`config.mk`:
```
export PLATFORM = ihp-sg13g2
export DESIGN_NAME = truth_table_sweeper
export DESIGN_NICKNAME = d
export VERILOG_FILES = /design/src/rtl/truth_table_sweeper_pkg.sv /design/src/rtl/truth_table_sweeper_lut.sv /design/src/rtl/truth_table_sweeper.sv
export SDC_FILE = /design/constraint.sdc
export NUM_CORES = 1
export LEC_CHECK = 0
export ABC_AREA = 0
export BUFFER_PORTS_ARGS = -buffer_cell sg13g2_buf_2
export CORE_MARGIN = 30
export CORE_UTILIZATION = 50
export DETAILED_ROUTE_END_ITERATION = 8
export PLACE_DENSITY = 0.78
export SKIP_CTS_REPAIR_TIMING = 1
export SLEW_MARGIN = 5
export SYNTH_ARGS = -nofsm -noshare
export SYNTH_HDL_FRONTEND = slang
export SYNTH_SLANG_ARGS = --single-unit
```
`constraint.sdc`:
```
create_clock -name clk -period 3.6 [get_ports clk]
set_clock_uncertainty 0.15 [all_clocks]
set_input_delay 0.72 -clock clk [delete_from_list [all_inputs] [get_ports clk]]
set_output_delay 0.72 -clock clk [all_outputs]
set_load 0.03 [all_outputs]
```
`src/rtl/truth_table_sweeper_pkg.sv`:
```
// Shared definitions for the truth-table sweeper.
// Contents: controller state encoding and a constant clog2 helper used
// to size the dwell counter.
package truth_table_sweeper_pkg;

    typedef enum logic [2:0] {
        ST_IDLE    = 3'd0,
        ST_APPLY   = 3'd1,
        ST_HOLD    = 3'd2,
        ST_CAPTURE = 3'd3,
        ST_DONE    = 3'd4
    } state_t;

    // Smallest r with 2**r >= value; evaluated at elaboration time.
    function automatic int clog2_f(input int value);
        int r;
        r = 0;
        for (int i = 0; i < 31; i++) begin
            if ((1 << i) < value) r = i + 1;
        end
        return r;
    endfunction

endpackage

```
`src/rtl/truth_table_sweeper_lut.sv`:
```
// Registered N_IN-input lookup table.
// Ports:
//   clk        system clock
//   reset      asynchronous active-high reset, clears f
//   lut_table  2**N_IN-bit function table, bit k = F(k)
//   vec        input vector selecting the table bit
//   f          registered F(vec), one cycle of latency
module lut_eval #(
    parameter int N_IN = 3
) (
    input  logic                 clk,
    input  logic                 reset,
    input  logic [2**N_IN-1:0]   lut_table,
    input  logic [N_IN-1:0]      vec,
    output logic                 f
);

    always_ff @(posedge clk or posedge reset) begin
        if (reset) begin
            f <= 1'b0;
        end else begin
            f <= lut_table[vec];
        end
    end

endmodule

```
`src/rtl/truth_table_sweeper.sv`:
```
// Programmable Boolean function evaluator with an exhaustive self-sweep.
// Manual mode evaluates the table on manual_in; sweep mode walks every
// input vector, holds it for DWELL cycles, captures F and counts
// disagreements with the expected table.
// Ports:
//   clk, reset       system clock, asynchronous active-high reset
//   start, mode      sweep request (IDLE only) and mode select (1 = sweep)
//   manual_in        live input vector for manual mode
//   truth_table      function table, bit k = F(k)
//   expected         reference table for the sweep comparison
//   vec_out, f_out   vector currently applied and registered F(vec_out)
//   busy, done       sweep in progress / one-cycle end-of-sweep pulse
//   captured         per-vector captured F bits
//   mismatch_count   vectors where captured != expected
//   pass             mismatch_count == 0, valid from done until next start
//
// state   | meaning
// IDLE    | manual evaluation, waiting for a sweep request
// APPLY   | drive the current index onto vec_out, load dwell counter
// HOLD    | let the function settle for DWELL cycles
// CAPTURE | record f_out, compare against expected, advance index
// DONE    | one-cycle done pulse, then back to IDLE
module truth_table_sweeper
    import truth_table_sweeper_pkg::*;
#(
    parameter int N_IN  = 3,
    parameter int DWELL = 10,
    parameter int CNT_W = clog2_f(DWELL + 1)
) (
    input  logic                 clk,
    input  logic                 reset,
    input  logic                 start,
    input  logic                 mode,
    input  logic [N_IN-1:0]      manual_in,
    input  logic [2**N_IN-1:0]   truth_table,
    input  logic [2**N_IN-1:0]   expected,
    output logic [N_IN-1:0]      vec_out,
    output logic                 f_out,
    output logic                 busy,
    output logic                 done,
    output logic [2**N_IN-1:0]   captured,
    output logic [N_IN:0]        mismatch_count,
    output logic                 pass
);

    localparam int              N_VEC    = 2**N_IN;
    localparam logic [N_IN-1:0] LAST_IDX = N_IN'(N_VEC - 1);

    state_t             state;
    logic [N_IN-1:0]    idx;
    logic [CNT_W-1:0]   dwell_cnt;
    logic [N_VEC-1:0]   tt_q;
    logic [N_VEC-1:0]   exp_q;
    logic [N_VEC-1:0]   table_sel;
    logic [N_IN:0]      mm_next;

    // Live table while idle so manual mode tracks the switches; the
    // latched copy during a sweep so table edits cannot disturb it.
    assign table_sel = (state == ST_IDLE) ? truth_table : tt_q;

    assign mm_next = mismatch_count + {{N_IN{1'b0}}, (f_out != exp_q[idx])};

    lut_eval #(
        .N_IN (N_IN)
    ) u_lut (
        .clk       (clk),
        .reset     (reset),
        .lut_table (table_sel),
        .vec       (vec_out),
        .f         (f_out)
    );

    always_ff @(posedge clk or posedge reset) begin
        if (reset) begin
            state          <= ST_IDLE;
            idx            <= '0;
            dwell_cnt      <= '0;
            tt_q           <= '0;
            exp_q          <= '0;
            vec_out        <= '0;
            busy           <= 1'b0;
            done           <= 1'b0;
            captured       <= '0;
            mismatch_count <= '0;
            pass           <= 1'b0;
        end else begin
            done <= 1'b0;
            case (state)
                ST_IDLE: begin
                    vec_out <= manual_in;
                    if (start && mode) begin
                        state          <= ST_APPLY;
                        busy           <= 1'b1;
                        tt_q           <= truth_table;
                        exp_q          <= expected;
                        idx            <= '0;
                        captured       <= '0;
                        mismatch_count <= '0;
                        pass           <= 1'b0;
                    end
                end
                ST_APPLY: begin
                    vec_out   <= idx;
                    dwell_cnt <= CNT_W'(DWELL - 1);
                    state     <= ST_HOLD;
                end
                ST_HOLD: begin
                    if (dwell_cnt == '0) begin
                        state <= ST_CAPTURE;
                    end else begin
                        dwell_cnt <= dwell_cnt - 1'b1;
                    end
                end
                ST_CAPTURE: begin
                    captured[idx]  <= f_out;
                    mismatch_count <= mm_next;
                    if (idx == LAST_IDX) begin
                        state <= ST_DONE;
                        done  <= 1'b1;
                        // Use the count including this last vector so pass
                        // is already valid in the done cycle.
                        pass  <= (mm_next == '0);
                    end else begin
                        idx   <= idx + 1'b1;
                        state <= ST_APPLY;
                    end
                end
                ST_DONE: begin
                    state <= ST_IDLE;
                    busy  <= 1'b0;
                end
                default: begin
                    state <= ST_IDLE;
                    busy  <= 1'b0;
                end
            endcase
        end
    end

endmodule

```
* Yosys cells after proc, flatten, opt, wreduce, memory -nomap -nowiden
Index checks and enable logic that the tools add are counted.
Widths: inputs -> output; s select.
** Storage, ports and cells
- Logic and storage cells :: 74
- Memory bits (writable) :: 0
- Register bits :: 45
- Memories kept :: 0
- Bits in latches :: 0
- Bits of input ports :: 23
- ROM bits :: 0
** Cells by class
- Div/mod/pow operators :: 0
- Equal/unequal tests :: 10
- Bitwise operators :: 1
- Muxes and demuxes :: 29
- $add $sub $neg :: 3
- Multipliers :: 0
- Reduce and logical (&&, ||, !) cells :: 16
- Shift-type cells :: 0
- Order comparisons :: 3
** Operators with widths (count)
- $mux 8 :: 2
- $pmux 4 s2 :: 2
- $pmux 8 s2 :: 1
- $mux 3 :: 5
- $pmux 3 s2 :: 2
- $pmux 3 s4 :: 1
- $reduce_and 2->1 :: 5
- $bwmux 8 :: 1
- $logic_not 4->1 :: 2
- $lt 3x4->1 const B :: 2
- $mux 1 :: 8
- $mux 4 :: 2
- $ne 2x2->1 const B :: 4
- $bmux 1 s3 :: 2
- $eq 3x2->1 const B :: 2
- $reduce_and 3->1 :: 2
- $reduce_bool 2->1 :: 3
- $add 4x1->4 :: 1
- $pmux 1 s2 :: 2
- $sub 4x1->4 const B :: 1
- $add 3x1->3 const B :: 1
- $demux 1 s3 :: 1
- $eq 3x1->1 const B :: 1
- $eq 3x3->1 const B :: 1
- 7 further kinds :: 8

* Depth between registers and ports, before layout
Gate-level depths: netlist of the first run.
- Depth after elaboration :: 7
- Mapped depth :: 8
- Mapped depth without buffers :: 5

* Cells and area by module
From an unflattened synthesis of the first run, not the netlist that was laid out.
** Second synthesis, totals
- Cell total of the unflattened synthesis :: 220
- Area total of the unflattened synthesis :: 4122.2 sq um
** By module, submodules not included
- truth_table_sweeper :: cells an instance 215, area each 3973.4 sq um, seq. area each 2155.5 sq um, instances 1
- lut_eval :: cells an instance 5, area each 148.8 sq um, seq. area each 49.0 sq um, instances 1

* Worst setup path before layout of the first run
OpenSTA, ideal clock, no wires.
- Kind :: input-to-reg
- Start point :: in mode
- End point :: reg exp_q[0]
- Setup time :: 122 ps
- Arrival time :: 1246 ps
- Data required time :: 3328 ps
- Path buffers :: 2
- Slack :: 2082 ps
- Cell stages on the path :: 5
- Cell sequence :: nand2_1 > nor2b_1 > buf_2 > buf_4 > mux2_1
** On the way
- Cells in the longest elaborated chain, start to end :: 2
** RTL lines
- from (decl) :: line truth_table_sweeper.sv:33 : input logic mode,
- $logic_and 1x1->1 :: line truth_table_sweeper.sv:91 : if (start && mode) begin
- $reduce_and 2->1 (no source line)
- to (signal assigned) :: line truth_table_sweeper.sv:95 : exp_q <= expected;
- to (decl) :: line truth_table_sweeper.sv:53 : logic [N_VEC-1:0] exp_q;
No other way between the ends.
A chain may end at the register's enable or synchronous reset.

* Final worst setup path of the first run
Ends and elaborated chain as after synthesis.

==> flow_summary.toml, run 1 <==
[outcome]
status = "finished, final reports clean"

[clock_tree]
cts_tree = "done"
clkSinkCount = 45
insertion_delay_ns = 0.23
h-tree-depth = 3
numCtsBuffers = 9
clockBufferDepth = 2
cts_root_buffer = "buf_4"
clkTransAtPathRegs_ns = 0.04

[die]
io_pins = 42
fp.dieH_um = 151
fp.dieW_um = 151
die-area_mm2 = 0.0228
start_util_pct = 52.6
coreArea_mm2 = 0.00785
num_rows = 23
nWellTaps = 0

[synthesis]
ys_seq_area_share_pct = 53.4
yosysUniqueCellTypes = 27
ys_ff_latch = 45
synth_flop_cell = "dfrbpq_1"
netlist_area_mm2 = 0.00413
syn_nets = 235
syn_inst = 212
ys_warn_count = 1
avgSynthCellArea_um2 = 19.5

[route]
drt_pass1_iterations = 4
wl_metal2_um = 4200
drtIter0Drc = 104
ant_nets = 0
wl_per_cell_um = 27.1
wl_metal4_um = 100
avgViaCountPerCell = 6.10
vias = 1641
dr_wl_metal3_um = 2940
finalWirelength_um = 7280
drc_errors = 0

[grt]
overflow = 0
grt_pass1_wl_um = 11300
grt_max_degree = 9
groute.usage.overall_pct = 4.50
grt_pass1_vias = 1781
antenna_found_initial = 0

[critical_path]
path_common_cell = "buf_1"
required_ns = 3.56
cp.depth = 7
path_max_fanout = 8
cpPeakStageDelay_ns = 0.24
path_cells = "buf_2 > nand2_1 > nor2b_1 > buf_1 > buf_1 > buf_1 > mux2_1"
critPathBufInv = 4
critPathArrivalTime_ns = 1.89
r2r_cells = 6
slowest_stage = "buf_1"
critical_path_class = "input port to register"
rr_startpoint = "state[1]"
startpoint_type = "input port"
crit_start = "mode"
critPathCaptureType = "register"
path_delay_family = "buffers and inverters"

[pwr]
pwr-share-comb_pct = 34.0
p_switching_w = 0.000565
p_sw_share_pct = 28.6
p_int_w = 0.00141
power.share.clock_pct = 10.3
leakage_nw = 227
powerDensity_mw_per_mm2 = 430
power_frac_seq_pct = 55.7
ir_drop_uv = 2750
p_total_w = 0.00198

[timing]
finalSetupTns_ns = 0
grt_setup_unrepaired = "no"
relSlewSlack_pct = 89.2
max_clock_freq_ghz = 0.517
hold_violations = 0
finalCritPeriodShare_pct = 53.7
worst_pin_slew_ns = 0.270
fin_hold_ws_ns = 0.154
min_period_ns = 1.93
setup_violations = 0
drv_slew = 0
drv_fanout = 0

[min_path]
min_path_cells = 2
hold_path.class = "register to register"
min_from = "captured[7]"

[placed_design]
placed_area_mm2 = 0.00445
io_buffers = 41
dp_hpwl_um = 5790
gp_congestion = 0.505

[cells_and_area]
postLayoutCoreUtil_pct = 58.6
drive_above_1_share_pct = 19.7
final_area_mm2 = 0.00460
num_antenna_cells = 0
nets = 291
areaGrowthSynthToFinish_pct = 11.4

[run]
max_cap_viol_count = 0
-- cell families after synthesis --
kind of cell | count (synthesis) | share of synthesized area (%)
DFF | 45 | 53.4
xor gates and xnor gates | 2 | 0.704
muxes | 27 | 15.3
AOI/OAI and AO/OA | 36 | 8.09
and+or+nand+nor | 79 | 17.0
buffers and inverters | 23 | 5.54
-- power groups by stage --
stage	Clock (W)	Combinational [W]	Sequential (W)
6_report	0.000204	0.000671	0.00110
5_1_grt	0.000228	0.000736	0.00112
4_1_cts	0.000210	0.000679	0.00110
3_5_place_dp	0	0.000676	0.00111
3_3_place_gp	0	0.000662	0.00111
2_1_floorplan	0	0.000504	0.00113
-- sequential cells by signal, summed over array words and instances (netlist names) --
register        cells
captured            8
tt_q                8
idx                 3
u_lut.f             1
exp_q               8
state               3
done                1
dwell_cnt           4
pass                1
vec_out             3
busy                1
mismatch_count      4
-- path summary, 6_finish.rpt --
kind / end / slack (ns)
worst max-delay path: exp_q[0] / 1.67
worst min-delay path: captured[7] / 0.15
worst max register to register: exp_q[0] / 1.68
worst min register to register: captured[7] / 0.15
max in group asynchronous: tt_q[5] / 1.97
min in group asynchronous: exp_q[3] / 0.62
-- per-stage QoR --
step | std cells | setup WS (ns)
after floorplan | 212 | 1.74
after global placement | 257 | 1.47
after detailed placement | 257 | 1.41
after CTS | 269 | 1.66
after global routing | 269 | 1.55
final | 269 | 1.67
-- worst register-to-register path, stage delays in order, from the launching register on --
cell and delay, ns:
dfrbpq_1 0.25, nor3_2 0.25, nor2b_1 0.30, buf_1 0.22, buf_1 0.19, buf_1 0.24
mux2_1 0.21
-- cells in the mapped netlist (2+ instances only) --
| master | count | area [µm²] |
|---|---|---|
| dfrbpq_1 | 45 | 2200 |
| mux2_1 | 20 | 363 |
| nor2_1 | 19 | 138 |
| o21ai_1 | 19 | 172 |
| a21oi_1 | 14 | 127 |
| nand2_1 | 12 | 87.1 |
| nor3_1 | 11 | 99.8 |
| nand2b_1 | 10 | 90.7 |
| inv_1 | 8 | 43.5 |
| and2_1 | 7 | 63.5 |
| buf_1 | 7 | 50.8 |
| mux4_1 | 7 | 267 |
| nand3_1 | 5 | 45.4 |
| nor2b_1 | 5 | 45.4 |
| buf_2 | 4 | 36.3 |
| nor4_1 | 3 | 32.7 |
| a22oi_1 | 2 | 21.7 |
| buf_4 | 2 | 29.0 |
| nand3b_1 | 2 | 25.4 |
| or4_2 | 2 | 32.7 |
| xnor2_1 | 2 | 29.0 |
-- metal layers --
layer / vias up / global-route usage (%) / share of wire [%]
Metal4: 3 / 0 / 1.4
Metal5: - / 0 / 0.54
Metal1: 894 / - / -
Metal3: 26 / 6.88 / 40
Metal2: 718 / 11.7 / 58
-- placed cells by master (no fill, tap or decap), types with 2 or more instances in the layout --
cell type	Yosys	layout
nand2b_1	10	10
mux4_1	7	7
nand3b_1	2	2
a22oi_1	2	2
inv_1	8	11
nor2b_1	5	5
or4_2	2	2
nor3_1	11	11
nand2_1	12	12
o21ai_1	19	19
mux2_1	20	20
buf_2	4	41
a21oi_1	14	14
xnor2_1	2	2
and2_1	7	7
nor2_1	19	19
nand3_1	5	5
nor4_1	3	3
dfrbpq_1	45	45
buf_1	7	19
buf_4	2	9
-- final cells by class --
| cell class | count | area [µm²] |
|---|---|---|
| clock buffers | 9 | 131 |
| clock inverters | 3 | 16.3 |
| inverters | 8 | 43.5 |
| flip-flops and latches | 45 | 2200 |
| repair buffers | 60 | 510 |
| multi-input cells | 144 | 1690 |
| fillers | 423 | 3250 |
Note: power is estimated with default switching activity, not from simulation.
==> run 2, diff against run 1 <==
- ABC_AREA: 0 -> 1
- PLACE_DENSITY: 0.78 -> 0.81
- clock period: 3.6 -> 1.6 ns (I/O delays scaled with it)
==> run 2 against run 1 <==
Count of clock-buffer cells in the layout did not move. Die area is 0.42% higher. Final cell count grew 21%. Largest cell class unchanged. Cell area up 3.5%. Register-to-register slack got worse by 1.5 ns. Total power grew 120%.
==> flow_summary.toml, run 2 <==
[critical_path]
slowest_stage = "dfrbpq_1"
path_cells = "buf_2 > nor3_2 > nand2_1 > nand2_1 > nor2_1 > nand3_1 > nand2_2 > nand2_2 > nor2_2 > nand2_1 > nand2b_1 > nand2_1 > nand2_1 > nand2_1"
critPathBufInv = 1
critical_path_class = "register to register"
critPathCaptureType = "register"
crit_start = "idx[2]"
rr_startpoint = "idx[2]"
startpoint_type = "register"
critPathArrivalTime_ns = 1.42
path_delay_family = "simple AND/OR/NAND/NOR gates"
path_max_fanout = 5
required_ns = 1.56
rrSetupSlack_ns = 0.14
path_common_cell = "nand2_1"
r2r_cells = 14
cpPeakStageDelay_ns = 0.25
worstReg2RegEnd = "pass"

[synthesis]
ys_ff_latch = 45
synth-compound-area-share_pct = 12.6
synth.largest_area_cell = "dfrbpq_1"
synth_common_cells = "dfrbpq_1 (45), nand2_1 (33), inv_1 (29)"
syn_nets = 284
ys_warn_count = 1
syn_inst = 261
avgSynthCellArea_um2 = 15.9
synth_comb_area_leader = "simple AND/OR/NAND/NOR gates"
yosysUniqueCellTypes = 27
ys_seq_area_share_pct = 53.1
synth_top_area_share_pct = 53.1
netlist_area_mm2 = 0.00415
ys_top_cells_by_area = "dfrbpq_1 (53%), nand2_1 (5.8%), a21oi_1 (4.6%), nor2_1 (4.5%), mux2_1 (4.4%)"
synthMuxAreaShare_pct = 4.37
synthMostInstantiatedCell = "dfrbpq_1"
synthSimpleGateAreaFrac_pct = 22.4
synth_flop_cell = "dfrbpq_1"
synth_xor_area_share_pct = 0.349

[die]
num_rows = 24
nWellTaps = 0
fp.dieH_um = 151
io_pins = 42
die-area_mm2 = 0.0228
fp.dieW_um = 151
start_util_pct = 50.5
coreArea_mm2 = 0.00823

[cells_and_area]
drive_above_1_share_pct = 25.5
postLayoutCoreUtil_pct = 57.8
final_common_cell = "buf_2"
layout_common_cells = "buf_2 (48), dfrbpq_1 (43), nand2_1 (33)"
areaGrowthSynthToFinish_pct = 14.5
nets = 347
reg_top3 = "captured: 8 flops, exp_q: 8 flops, tt_q: 8 flops"
num_antenna_cells = 0

[min_path]
hold_path.class = "input port to register"
min_from = "expected[1]"
min_path_cells = 3
hold_end = "exp_q[1]"

[grt]
antenna_found_initial = 0
groute.usage.overall_pct = 4.82
grt_pass1_wl_um = 11900
grt_max_degree = 9
top_usage_layer = "Metal2"
grt_util_metal2_pct = 12.1
grt_pass1_vias = 1937
grt.metal3_usage_pct = 7.70
gr-usage-metal4_pct = 0
overflow = 0

[placed_design]
dp_hpwl_um = 6210
gp_congestion = 0.512
io_buffers = 41

[clock_tree]
cts_tree = "done"
insertion_delay_ns = 0.23
clockBufferDepth = 2
clkSinkCount = 45
cts_root_buffer = "buf_4"
h-tree-depth = 3
numCtsBuffers = 9
clkTransAtPathRegs_ns = 0.05

[route]
drt_pass1_iterations = 4
vias = 1900
ant_nets = 0
wl_metal4_um = 210
dr_wl_metal3_um = 3420
drtIter0Drc = 162
wl_per_cell_um = 23.8
avgViaCountPerCell = 5.85
finalWirelength_um = 7730
drc_errors = 0
wl_metal2_um = 4110

[pwr]
ir_drop_uv = 5670
powerDensity_mw_per_mm2 = 922
leakage_nw = 243

[run]
max_cap_viol_count = 0

[timing]
hold_violations = 0
finalSetupTns_ns = 0
max_clock_freq_ghz = 0.683
grt_setup_unrepaired = "no"
relSlewSlack_pct = 91.6
min_period_ns = 1.46
worst_pin_slew_ns = 0.211
finalCritPeriodShare_pct = 91.5
drv_fanout = 0
setup_violations = 0
drv_slew = 0

[outcome]
status = "finished, final reports clean"
-- run 2: changes by cell type in the layout (fill, tap and decap cells not counted), moves of 9 or more --
| cell | previous run | this run |
|---|---|---|
| nand2_1 | 12 | 33 |
| inv_1 | 11 | 32 |
| mux2_1 | 20 | 10 |
| nand2_2 | 0 | 9 |
| nor3_1 | 11 | 1 |
| buf_1 | 19 | 10 |
| nand3_1 | 5 | 18 |
-- run 2: worst max path at each step --
| stage | to | slack (ns) | cells past startpoint |
|---|---|---|---|
| after global placement | pass | 0.18 | 12 |
| after detailed placement | pass | 0.14 | 14 |
| after CTS | pass | 0.11 | 14 |
| final | pass | 0.14 | 14 |
| after floorplan | busy | 0.14 | 1 |
| after global routing | pass | 0.004 | 14 |
-- run 2: kinds of logic after synthesis --
family          after synthesis
mux                          10
compound gates               54
simple gates                109
xor+xnor                      1
flops                        45
buf+inv                      42
-- run 2: report_power, final --
part | switching, W | total [W] | internal [W]
Combinational | 0.000926 | 0.00152 | 0.000594
Clock | 0.000246 | 0.000459 | 0.000212
Sequential | 0.000218 | 0.00241 | 0.00219
-- run 2: per-stage QoR --
stage                     setup WS [ns]  instances  power (W)  hold slack, ns  instance area [µm²]
after CTS                         0.109        325    0.00442          0.0960                 4750
after global placement            0.184        313    0.00389           0.137                 4610
after global routing            0.00359        325    0.00465          0.0838                 4760
after detailed placement          0.135        313    0.00395           0.136                 4610
after floorplan                   0.137        261    0.00353           0.121                 4150
final                             0.137        325    0.00439           0.112                 4760
-- run 2: layer usage --
metal / vias up / part of all wire, %
Metal1: 1020 / -
Metal2: 837 / 53
Metal3: 43 / 44
Metal4: 0 / 2.7
Metal5: - / 0
-- run 2: area by class of cell --
cell class,count,area (µm²)
clock inverters,3,16.3
fillers,447,3470
flip-flops and latches,45,2210
inverters,34,198
clock buffers,9,131
multi-input cells,174,1650
repair buffers,60,555
-- run 2: worst min-delay path: stages --
cell	delay, ns
buf_2	0.06
nand2_1	0.04
o21ai_1	0.04
